## config.mk

```make
export PLATFORM = ihp-sg13g2
export DESIGN_NAME = pll_reset_sequencer
export DESIGN_NICKNAME = d
export VERILOG_FILES = /design/src/rtl/pll_reset_sequencer.sv
export SDC_FILE = /design/constraint.sdc
export NUM_CORES = 1
export LEC_CHECK = 0
export BUFFER_PORTS_ARGS = -buffer_cell sg13g2_buf_2
export CELL_PAD_IN_SITES_DETAIL_PLACEMENT = 1
export CELL_PAD_IN_SITES_GLOBAL_PLACEMENT = 1
export CORE_AREA = 30 30 93 96
export DETAILED_ROUTE_END_ITERATION = 8
export DIE_AREA = 0 0 123 126
export GPL_ROUTABILITY_DRIVEN = 0
export PLACE_DENSITY = 0.92
export SLEW_MARGIN = 5
export SYNTH_ARGS = -nofsm -noshare
export SYNTH_HDL_FRONTEND = slang
export SYNTH_SLANG_ARGS = --single-unit
```

## constraint.sdc

```tcl
create_clock -name clk -period 2.97 [get_ports clk]
set_clock_uncertainty 0.05 [all_clocks]
set_input_delay 0.297 -clock clk [delete_from_list [all_inputs] [get_ports clk]]
set_output_delay 0.297 -clock clk [all_outputs]
set_load 0.03 [all_outputs]
```

## src/rtl/pll_reset_sequencer.sv

```systemverilog
// Qualifies the raw PLL lock on the PLL output clock and releases core, then peripheral, reset.
// Optional saturating lock-loss counter enabled by defining PLL_LOCK_LOSS_COUNT_EN.
module pll_reset_sequencer #(
    parameter int STABLE_CYCLES   = 1024,
    parameter int PERIPH_DELAY    = 16,
    parameter int SOFT_RST_CYCLES = 32
) (
    input  logic       clk,
    input  logic       rst,
    input  logic       pll_lock,
    input  logic       soft_rst_req,
    output logic       core_rst,
    output logic       periph_rst,
    output logic       clk_ready,
    output logic [7:0] lock_loss_cnt
);

    localparam int MAX_AB  = (STABLE_CYCLES > PERIPH_DELAY) ? STABLE_CYCLES : PERIPH_DELAY;
    localparam int MAX_CYC = (MAX_AB > SOFT_RST_CYCLES) ? MAX_AB : SOFT_RST_CYCLES;
    localparam int CNT_W   = $clog2(MAX_CYC) + 1;

    localparam logic [CNT_W-1:0] STABLE_LAST = CNT_W'(STABLE_CYCLES - 1);
    localparam logic [CNT_W-1:0] PERIPH_LAST = CNT_W'(PERIPH_DELAY - 1);
    localparam logic [CNT_W-1:0] SOFT_LAST   = CNT_W'(SOFT_RST_CYCLES - 1);

    typedef enum logic [2:0] {
        ST_HOLD,
        ST_WAIT,
        ST_CORE_UP,
        ST_RUN,
        ST_SOFT
    } state_t;

    function automatic logic [7:0] sat_inc8(input logic [7:0] v);
        return (v == 8'hFF) ? v : v + 8'd1;
    endfunction

    logic             lock_p0;
    logic             lock_sync;
    state_t           state;
    state_t           state_nxt;
    logic [CNT_W-1:0] cnt;
    logic [CNT_W-1:0] cnt_nxt;
    logic             core_rst_nxt;
    logic             periph_rst_nxt;
    logic             clk_ready_nxt;

    always_ff @(posedge clk or posedge rst) begin
        if (rst) begin
            lock_p0    <= 1'b0;
            lock_sync  <= 1'b0;
            state      <= ST_HOLD;
            cnt        <= '0;
            core_rst   <= 1'b1;
            periph_rst <= 1'b1;
            clk_ready  <= 1'b0;
        end else begin
            lock_p0    <= pll_lock;
            lock_sync  <= lock_p0;
            state      <= state_nxt;
            cnt        <= cnt_nxt;
            core_rst   <= core_rst_nxt;
            periph_rst <= periph_rst_nxt;
            clk_ready  <= clk_ready_nxt;
        end
    end

    // Lock loss outranks soft requests and counter expiry in every post-qualification state.
    always_comb begin
        state_nxt = state;
        cnt_nxt   = cnt;
        unique case (state)
            ST_HOLD: begin
                cnt_nxt = '0;
                if (lock_sync) state_nxt = ST_WAIT;
            end
            ST_WAIT: begin
                if (!lock_sync) begin
                    state_nxt = ST_HOLD;
                    cnt_nxt   = '0;
                end else if (cnt == STABLE_LAST) begin
                    state_nxt = ST_CORE_UP;
                    cnt_nxt   = '0;
                end else begin
                    cnt_nxt = cnt + CNT_W'(1);
                end
            end
            ST_CORE_UP: begin
                if (!lock_sync) begin
                    state_nxt = ST_HOLD;
                    cnt_nxt   = '0;
                end else if (cnt == PERIPH_LAST) begin
                    state_nxt = ST_RUN;
                    cnt_nxt   = '0;
                end else begin
                    cnt_nxt = cnt + CNT_W'(1);
                end
            end
            ST_RUN: begin
                cnt_nxt = '0;
                if (!lock_sync) begin
                    state_nxt = ST_HOLD;
                end else if (soft_rst_req) begin
                    state_nxt = ST_SOFT;
                end
            end
            ST_SOFT: begin
                if (!lock_sync) begin
                    state_nxt = ST_HOLD;
                    cnt_nxt   = '0;
                end else if (cnt == SOFT_LAST) begin
                    state_nxt = ST_CORE_UP;
                    cnt_nxt   = '0;
                end else begin
                    cnt_nxt = cnt + CNT_W'(1);
                end
            end
            default: begin
                state_nxt = ST_HOLD;
                cnt_nxt   = '0;
            end
        endcase

        core_rst_nxt   = !((state_nxt == ST_CORE_UP) || (state_nxt == ST_RUN));
        periph_rst_nxt = (state_nxt != ST_RUN);
        clk_ready_nxt  = (state_nxt == ST_RUN);
    end

`ifdef PLL_LOCK_LOSS_COUNT_EN
    logic lock_lost;

    assign lock_lost = !lock_sync &&
                       ((state == ST_CORE_UP) || (state == ST_RUN) || (state == ST_SOFT));

    always_ff @(posedge clk or posedge rst) begin
        if (rst) begin
            lock_loss_cnt <= 8'd0;
        end else if (lock_lost) begin
            lock_loss_cnt <= sat_inc8(lock_loss_cnt);
        end
    end
`else
    assign lock_loss_cnt = 8'd0;
`endif

endmodule

```

## ihp-sg13g2_excerpts/config.mk

```make
# Some lines of ihp-sg13g2/config.mk
# The design's config.mk overrides what is set with ?=.
export DONT_USE_CELLS += \
sg13g2_lgcp_1 \
sg13g2_sighold \
sg13g2_slgcp_1 \
sg13g2_dfrbp_2
export MIN_ROUTING_LAYER    ?= Metal2
export MAX_ROUTING_LAYER    ?= Metal5
```

## ihp-sg13g2_excerpts/tech.lef

```lef
# Some lines of ihp-sg13g2/lef/sg13g2_tech.lef
LAYER Metal1
  TYPE ROUTING ;
  DIRECTION HORIZONTAL ;
  PITCH 0.42 ;
  WIDTH 0.16 ;
END Metal1
LAYER Metal2
  TYPE ROUTING ;
  DIRECTION VERTICAL ;
  PITCH 0.48 ;
  WIDTH 0.20 ;
END Metal2
LAYER Metal3
  TYPE ROUTING ;
  DIRECTION HORIZONTAL ;
  PITCH 0.42 ;
  WIDTH 0.20 ;
END Metal3
LAYER Metal4
  TYPE ROUTING ;
  DIRECTION VERTICAL ;
  PITCH 0.48 ;
  WIDTH 0.20 ;
END Metal4
LAYER Metal5
  TYPE ROUTING ;
  DIRECTION HORIZONTAL ;
  PITCH 0.42 ;
  WIDTH 0.20 ;
END Metal5
# Some lines of ihp-sg13g2/lef/sg13g2_stdcell.lef
SITE CoreSite
  CLASS CORE ;
  SIZE 0.48 BY 3.78 ;
END CoreSite
```

## ihp-sg13g2_excerpts/setRC.tcl

```tcl
# Some lines of ihp-sg13g2/setRC.tcl
# Resistance in kohm and capacitance in pF, per um of wire. Final timing uses extracted values instead.
set_layer_rc -layer Metal2 -resistance 2.53519E-03 -capacitance 1.69121E-04
set_layer_rc -layer Metal3 -resistance 1.54329E-03 -capacitance 1.82832E-04
set_layer_rc -layer Metal4 -resistance 6.31424E-04 -capacitance 1.66454E-04
set_layer_rc -layer Metal5 -resistance 6.84051E-04 -capacitance 8.57431E-05
set_wire_rc -signal -resistance 2.07259E-03 -capacitance 1.73072E-04
set_wire_rc -clock -resistance 2.48603E-03 -capacitance 1.44812E-04
```

## ihp-sg13g2_excerpts/cells.lib

```liberty
/* Parts of the Liberty data used for synthesis and timing (excerpt, values as in the source). It
   holds, for a selection of cell families, the type with the most total area after synthesis. It
   also covers part of the worst setup path after layout. Delay tables are given for some arcs of
   that path. Everything else is left out. */
/* ihp-sg13g2/lib/sg13g2_stdcell_typ_1p20V_25C.lib */
library (sg13g2_stdcell_typ_1p20V_25C) {
  delay_model : table_lookup;
  capacitive_load_unit (1,pf);
  leakage_power_unit : "1pW";
  time_unit : "1ns";
  voltage_unit : "1V";
  nom_temperature : 25;
  nom_voltage : 1.2;
  operating_conditions (sg13g2_stdcell_typ_1p20V_25C) {
    process : 1;
    temperature : 25;
    voltage : 1.2;
  }
  lu_table_template (TIMING_DELAY_7x7ds1) {
    variable_1 : input_net_transition;
    variable_2 : total_output_net_capacitance;
  }
  cell (sg13g2_and4_1) {
    area : 14.5152;
    pin (X) {
      direction : "output";
      function : "(A*B*C*D)";
      timing () {
        related_pin : "B";
        timing_sense : positive_unate;
        timing_type : combinational;
        cell_rise (TIMING_DELAY_7x7ds1) {
          index_1 ("0.0186, 0.0966, 0.174, 0.3294, 0.6408, 1.263, 2.5074");
          index_2 ("0.001, 0.0234, 0.039, 0.0648, 0.108, 0.18, 0.3");
          values ( \
            "0.127583, 0.210797, 0.255763, 0.328406, 0.44857, 0.647727, 0.979931", \
            "0.157046, 0.240545, 0.285983, 0.35858, 0.478557, 0.678141, 1.0117", \
            "0.18056, 0.26552, 0.311143, 0.383898, 0.504006, 0.703886, 1.036", \
            "0.217087, 0.304998, 0.350972, 0.42413, 0.544678, 0.744496, 1.07682", \
            "0.270831, 0.3647, 0.411112, 0.48413, 0.604255, 0.804193, 1.13718", \
            "0.345623, 0.453648, 0.501508, 0.574126, 0.69408, 0.894551, 1.22651", \
            "0.453219, 0.583462, 0.636456, 0.712449, 0.833553, 1.03429, 1.36555" \
          );
        }
      }
    }
    pin (A) {
      direction : "input";
      capacitance : 0.00236977;
    }
    pin (B) {
      direction : "input";
      capacitance : 0.00249579;
    }
    pin (C) {
      direction : "input";
      capacitance : 0.00249119;
    }
    pin (D) {
      direction : "input";
      capacitance : 0.00249915;
    }
  }
  cell (sg13g2_dfrbpq_1) {
    area : 48.9888;
    cell_leakage_power : 510.516;
    pin (Q) {
      direction : "output";
      function : "IQ";
      timing () {
        related_pin : "CLK";
        timing_sense : non_unate;
        timing_type : rising_edge;
        cell_rise (TIMING_DELAY_7x7ds1) {
          index_1 ("0.0186, 0.0966, 0.174, 0.3294, 0.6408, 1.263, 2.5074");
          index_2 ("0.001, 0.0234, 0.039, 0.0648, 0.108, 0.18, 0.3");
          values ( \
            "0.156312, 0.221556, 0.264872, 0.336742, 0.456284, 0.655461, 0.98727", \
            "0.193883, 0.259702, 0.303134, 0.374646, 0.494267, 0.693571, 1.02603", \
            "0.219552, 0.28525, 0.328671, 0.400172, 0.519756, 0.718981, 1.05283", \
            "0.258003, 0.323679, 0.367198, 0.438686, 0.558207, 0.75734, 1.0894", \
            "0.313349, 0.378983, 0.422406, 0.494019, 0.613563, 0.812697, 1.14462", \
            "0.389671, 0.455303, 0.498808, 0.570266, 0.689911, 0.889149, 1.22102", \
            "0.492522, 0.55849, 0.601935, 0.673454, 0.793027, 0.992345, 1.32417" \
          );
        }
      }
    }
    pin (CLK) {
      direction : "input";
      capacitance : 0.00276968;
    }
    pin (D) {
      direction : "input";
      capacitance : 0.00141962;
    }
    pin (RESET_B) {
      direction : "input";
      capacitance : 0.00508666;
    }
    ff (IQ,IQN) {
      clear : "RESET_B'";
      clocked_on : "CLK";
      next_state : "D";
    }
  }
  cell (sg13g2_nand2_2) {
    area : 10.8864;
    pin (Y) {
      direction : "output";
      function : "!(A*B)";
      timing () {
        related_pin : "A";
        timing_sense : negative_unate;
        timing_type : combinational;
        cell_fall (TIMING_DELAY_7x7ds1) {
          index_1 ("0.0186, 0.0966, 0.174, 0.3294, 0.6408, 1.263, 2.5074");
          index_2 ("0.001, 0.0468, 0.078, 0.1296, 0.216, 0.36, 0.6");
          values ( \
            "0.027759, 0.128487, 0.194985, 0.3049, 0.488909, 0.795165, 1.30555", \
            "0.0486642, 0.169885, 0.237191, 0.347275, 0.531201, 0.837848, 1.34838", \
            "0.0604594, 0.205843, 0.277278, 0.388975, 0.572965, 0.879277, 1.39052", \
            "0.0763355, 0.262417, 0.345925, 0.467489, 0.655471, 0.962134, 1.4726", \
            "0.099341, 0.346731, 0.452737, 0.598365, 0.809961, 1.12933, 1.64114", \
            "0.131764, 0.467953, 0.607116, 0.796369, 1.05556, 1.42464, 1.97195", \
            "0.178595, 0.631576, 0.82412, 1.07624, 1.41814, 1.88283, 2.53313" \
          );
        }
      }
    }
    pin (A) {
      direction : "input";
      capacitance : 0.00559162;
    }
    pin (B) {
      direction : "input";
      capacitance : 0.00571313;
    }
  }
  cell (sg13g2_nand4_1) {
    area : 10.8864;
    cell_leakage_power : 91.5718;
    pin (Y) {
      direction : "output";
      function : "!(A*B*C*D)";
    }
    pin (A) {
      direction : "input";
      capacitance : 0.00287103;
    }
    pin (B) {
      direction : "input";
      capacitance : 0.00301034;
    }
    pin (C) {
      direction : "input";
      capacitance : 0.00302907;
    }
    pin (D) {
      direction : "input";
      capacitance : 0.00299934;
    }
  }
  cell (sg13g2_nor2_1) {
    area : 7.2576;
    cell_leakage_power : 82.9235;
    pin (Y) {
      direction : "output";
      function : "!(A+B)";
    }
    pin (A) {
      direction : "input";
      capacitance : 0.00304068;
    }
    pin (B) {
      direction : "input";
      capacitance : 0.00291906;
    }
  }
  cell (sg13g2_xor2_1) {
    area : 14.5152;
    cell_leakage_power : 184.817;
    pin (X) {
      direction : "output";
      function : "(A^B)";
    }
    pin (A) {
      direction : "input";
      capacitance : 0.00574527;
    }
    pin (B) {
      direction : "input";
      capacitance : 0.00513561;
    }
  }
}
```

Word-level counts from Yosys, hierarchy flattened

Index checks and enable logic that the tools add are counted.

Add/subtract/negate cells: 1
Eq/ne operators: 10
Multiplexer cells: 17
Reductions and logical operators: 3

Operators by type and width:

| kind                    | count |
|---|---|
| $mux W11                | 6 |
| $pmux W11 S3            | 1 |
| $mux W3                 | 9 |
| $pmux W3 S5             | 1 |
| $eq A3 B2 Y1 const B    | 4 |
| $add A11 B1 Y11 const B | 1 |
| $eq A11 B10 Y1 const B  | 1 |
| $eq A11 B4 Y1 const B   | 1 |
| $eq A11 B5 Y1 const B   | 1 |
| $eq A3 B1 Y1 const B    | 1 |
| $eq A3 B3 Y1 const B    | 1 |
| $logic_not A3 Y1        | 1 |
| $ne A3 B2 Y1 const B    | 1 |
| $logic_not A1 Y1        | 1 |
| $logic_or A1 B1 Y1      | 1 |

Flip-flop bits (word level): 19
Input port bits: 4
Output and inout bits: 11

Depth between registers and ports, before layout

Depth in word-level cells: 7
Gate-level depth with buffers: 5

Least setup slack after synthesis

OpenSTA, ideal clock, no wires.

Kind: flip-flop to flip-flop
From: register cnt[0]
To: register cnt[10]
Library setup time: 0.119 ns
Arrival: 0.849 ns
Required time: 2.801 ns
Setup slack: 1.952 ns
Stages on the path, launching flop included: 6
Clock period less this slack: 1.018 ns
Cell sequence: dfrbpq_1 > and4_1 > buf_8 > nand4_1 > mux2_1 > nand2_2

Longest elaborated chain between the ends: 4

Ends and longest elaborated chain:

| item                                    | line        | source |
|---|---|---|
| start: declaration                      | 42          | `logic [CNT_W-1:0] cnt;` |
| start signal: assignment                | 61          | `cnt <= cnt_nxt;` |
| $add A11 B1 Y11 (tied with other cells) | 85, 96, 115 |  |
| $mux W11 (on tied branches)             | 111, 81, 92 |  |
| $mux W11 (on tied branches)             | 108, 78, 89 |  |
| $pmux W11 S3 (*)                        | 72          | `unique case (state)` |
| net cnt_nxt[10]                         | 43          | `logic [CNT_W-1:0] cnt_nxt;` |

Mark *: on every way through the listed nets, which the timed path passes. The rest lies on a longest branch.

Worst setup path after layout

Ends and elaborated chain as after synthesis.

Cells and area after synthesis, for the excerpt's cell types

Instances and area:

| cell type                     | count | area of all instances (um2) |
|---|---|---|
| dfrbpq_1                      | 19    | 930.8 |
| nor2_1                        | 13    | 94.3 |
| nand4_1                       | 8     | 87.1 |
| xor2_1                        | 6     | 87.1 |
| and4_1                        | 3     | 43.5 |
| nand2_2                       | 1     | 10.9 |
| types not in the excerpt (18) | 60    | 549.7 |
| all cells                     | 110   | 1,803.4 |

Worst setup path after layout, arc by arc

With extracted wires. A load is pins plus wire; the timer also models wire resistance, so a delay can differ from the table's value at that load.

Kind: flip-flop to flip-flop
Clock arrival at the launching flip-flop: 0.1884 ns

Arc by arc:

| cell type | timing arc | edge in and out | input wire delay (ns) | input transition (ns) | load capacitance (pF) | arc delay (ns) |
|---|---|---|---|---|---|---|
| dfrbpq_1  | CLK -> Q   | rise -> rise    | 0.0000                | 0.0550                | 0.0279                | 0.2518 |
| and4_1    | B -> X     | rise -> rise    | 0.0002                | 0.1190                | 0.0310                | 0.2696 |
| nand4_1   | C -> Y     | rise -> fall    | 0.0003                | 0.1424                | 0.0141                | 0.2248 |
| mux2_1    | S -> X     | fall -> rise    | 0.0001                | 0.1894                | 0.0069                | 0.1906 |
| nand2_2   | A -> Y     | rise -> fall    | 0.0001                | 0.0456                | 0.0034                | 0.0407 |

Arrival: 1.1666 ns
Required time: 2.9981 ns
Setup slack: 1.8315 ns

==> impl_metrics.yaml <==
run_status:
  status: "finished clean"
floorplanning:
  die_y_um: 126
  row_count: 17
  fp.coreArea_um2: 4010
  nWellTaps: 0
  dieArea_um2: 15500
  ios: 15
  die_w_um: 123
  initial_core_util_pct: 45.0
clock_tree:
  clock_path_buffers: 2
  clkSlewWorstSetupHoldPaths_ps: 60
  clk_latency_ps: 190
  numCtsBuffers: 5
  cts.sinks: 19
  cts_tree: "done"
  cts_setup_buffers: 0
  htree_levels: 2
  hold_buffers: 0
  post_cts_resized: 0
  cts_root_buffer: "buf_2"
worst_setup_path:
  endpoint_kind: "flop"
  path_buf_inv: 0
  ff2ff_setup_slack_ps: 1830
  critPathKind: "reg2reg"
  critPathMaxStageDelay_ps: 270
  path_depth: 4
  crit_path_cell_trace: "and4_1 > nand4_1 > mux2_1 > nand2_2"
  ff2ff_path_depth: 4
  r2r_end: "cnt[10]"
  critPathLaunchType: "flop"
  path_max_fanout: 8
  worstPathRequired_ps: 3000
  cp_top_family: "simple AND/OR/NAND/NOR gates"
  cp_slowest_cell: "and4_1"
  worst_ep_arrival_time_ps: 1170
  r2r_start: "cnt[0]"
detailed_routing:
  drt_iter0_drc: 47
  vias: 736
  vias_per_cell: 6.03
  wirelength_mm: 3.04
  wl_metal3_mm: 1.23
  wl_metal2_mm: 1.78
  firstDrtPassIters: 4
  postRouteAntennaNets: 0
  wl_metal4_um: 22
  wl_per_cell_um: 24.9
  drcViolationCount: 0
sta:
  setup_viol: 0
  relSlewSlack_pct: 90.8
  hold_viol: 0
  tightest_slew_ps: 232
  maxSlewViolCount: 0
  rsz0062_at_grt: "no"
  setup_tns_ps: 0
  fin_crit_sh_pct: 38.3
  layout_setup_ws_ps: 1830
  layout_min_cycle_time_ps: 1140
  drv_fanout: 0
  fmax_mhz: 878
  whs_ps: 140
synth:
  synth_cells: 110
  synthesis.area_um2: 1800
  avgSynthCellArea_um2: 16.4
  yosys_warnings: 1
  ys_ff_latch: 19
  synth_cell_types: 24
  ys_seq_area_share_pct: 51.6
power_and_ir_drop:
  total_power_mw: 0.477
  p_per_area_nw_per_um2: 252
  peakVddDrop_uv: 1400
  p_leak_nw: 128
finish:
  regArea_um2: 931
  layout-drive-gt1-share_pct: 10.7
  fill_cells: 282
  areaGrowthSynthToFinish_pct: 4.93
  n_antenna_cell: 0
  final_nets: 127
  multi_input_area_um2: 738
global_routing:
  grt_pass1_wl_mm: 4.64
  grt-ovfl-total: 0
  grtUsageTotal_pct: 2.79
  grt_antenna_before_repair: 0
  first_global_vias: 775
  grt_max_degree: 9
min_path:
  hold_end: "lock_p0"
  hp-class: "in2reg"
  worstHoldPathCells: 1
  holdCritStartpoint: "pll_lock"
placed_design:
  pre_cts_ws_ps: 1850
  portBuffers: 6
  dp_hpwl_mm: 2.42
job:
  drv_cap: 0
## stage by stage
stage | cells | area [um^2] | util [%]
after floorplan | 117 | 1850 | -
final | 122 | 1890 | 47.2
after CTS | 122 | 1890 | 47.2
after detailed placement | 116 | 1840 | 45.9
after global placement | 116 | 1840 | 45.9
after global routing | 122 | 1890 | 47.2
## synth_stat cells
| cell | number | area [um^2] |
|---|---|---|
| nand2b_1 | 3 | 27.2 |
| and2_1 | 3 | 27.2 |
| nor4_1 | 1 | 10.9 |
| buf_1 | 9 | 65.3 |
| a21oi_1 | 5 | 45.4 |
| and4_1 | 3 | 43.5 |
| buf_8 | 1 | 23.6 |
| nor4_2 | 1 | 21.8 |
| mux2_1 | 1 | 18.1 |
| nor2_1 | 13 | 94.3 |
| a21o_1 | 1 | 12.7 |
| dfrbpq_1 | 19 | 931 |
| nor2b_1 | 3 | 27.2 |
| a22oi_1 | 2 | 21.7 |
| inv_1 | 7 | 38.1 |
| tielo | 1 | 7.26 |
| nor3_1 | 2 | 18.1 |
| xnor2_1 | 3 | 43.5 |
| nand3_1 | 5 | 45.4 |
| xor2_1 | 6 | 87.1 |
| nand4_1 | 8 | 87.1 |
| nand2_1 | 7 | 50.8 |
| nand2_2 | 1 | 10.9 |
| o21ai_1 | 5 | 45.4 |
## metal layers
metal   track usage, %  up-vias  share of wire (%)
Metal1               -      398                  -
Metal2            6.96      333                 59
Metal3            4.50        5                 41
Metal4               0        0               0.72
Metal5               0        -                  0
## cell families after synthesis
kind of cell | count (synthesis) | synth area share [%]
AOI/OAI and AO/OA | 13 | 6.94
xor gates and xnor gates | 9 | 7.24
buffers and inverters | 17 | 7.04
DFF | 19 | 51.6
muxes | 1 | 1.01
other | 1 | 0.402
and+or+nand+nor | 50 | 25.8
## placed cells by master, fill, tap and decap left out, types with 6 or more instances in the layout
master	n
inv_1	8
nand4_1	8
nor2_1	13
xor2_1	6
nand2_1	7
tielo	8
buf_2	11
dfrbpq_1	19
## power breakdown
part           switching (mW)  internal, mW
Clock                  0.0512        0.0344
Sequential            0.00674         0.351
Combinational          0.0236       0.00971
## how the worst max path moves through the flow
stage	startpoint	to
6_report	cnt[0]	cnt[10]
5_1_grt	cnt[0]	state[0]
4_1_cts	cnt[0]	cnt[10]
3_5_place_dp	cnt[0]	cnt[10]
3_3_place_gp	cnt[0]	cnt[10]
2_1_floorplan	cnt[0]	cnt[10]
## final cells by class
type / count / area share (%)
clock buffer: 5 / 2.40
clock inverter: 1 / 0.288
inverter: 7 / 2.01
multi-input combinational: 73 / 39.0
sequential: 19 / 49.2
tie: 8 / 3.07
timing repair buffer: 9 / 4.03
## registers in the layout, indices dropped and copies added, names as in the netlist
| register | flops |
|---|---|
| periph_rst | 1 |
| cnt | 11 |
| clk_ready | 1 |
| state | 3 |
| core_rst | 1 |
| lock_p0 | 1 |
| lock_sync | 1 |
Note: power is estimated with default switching activity, not from simulation.
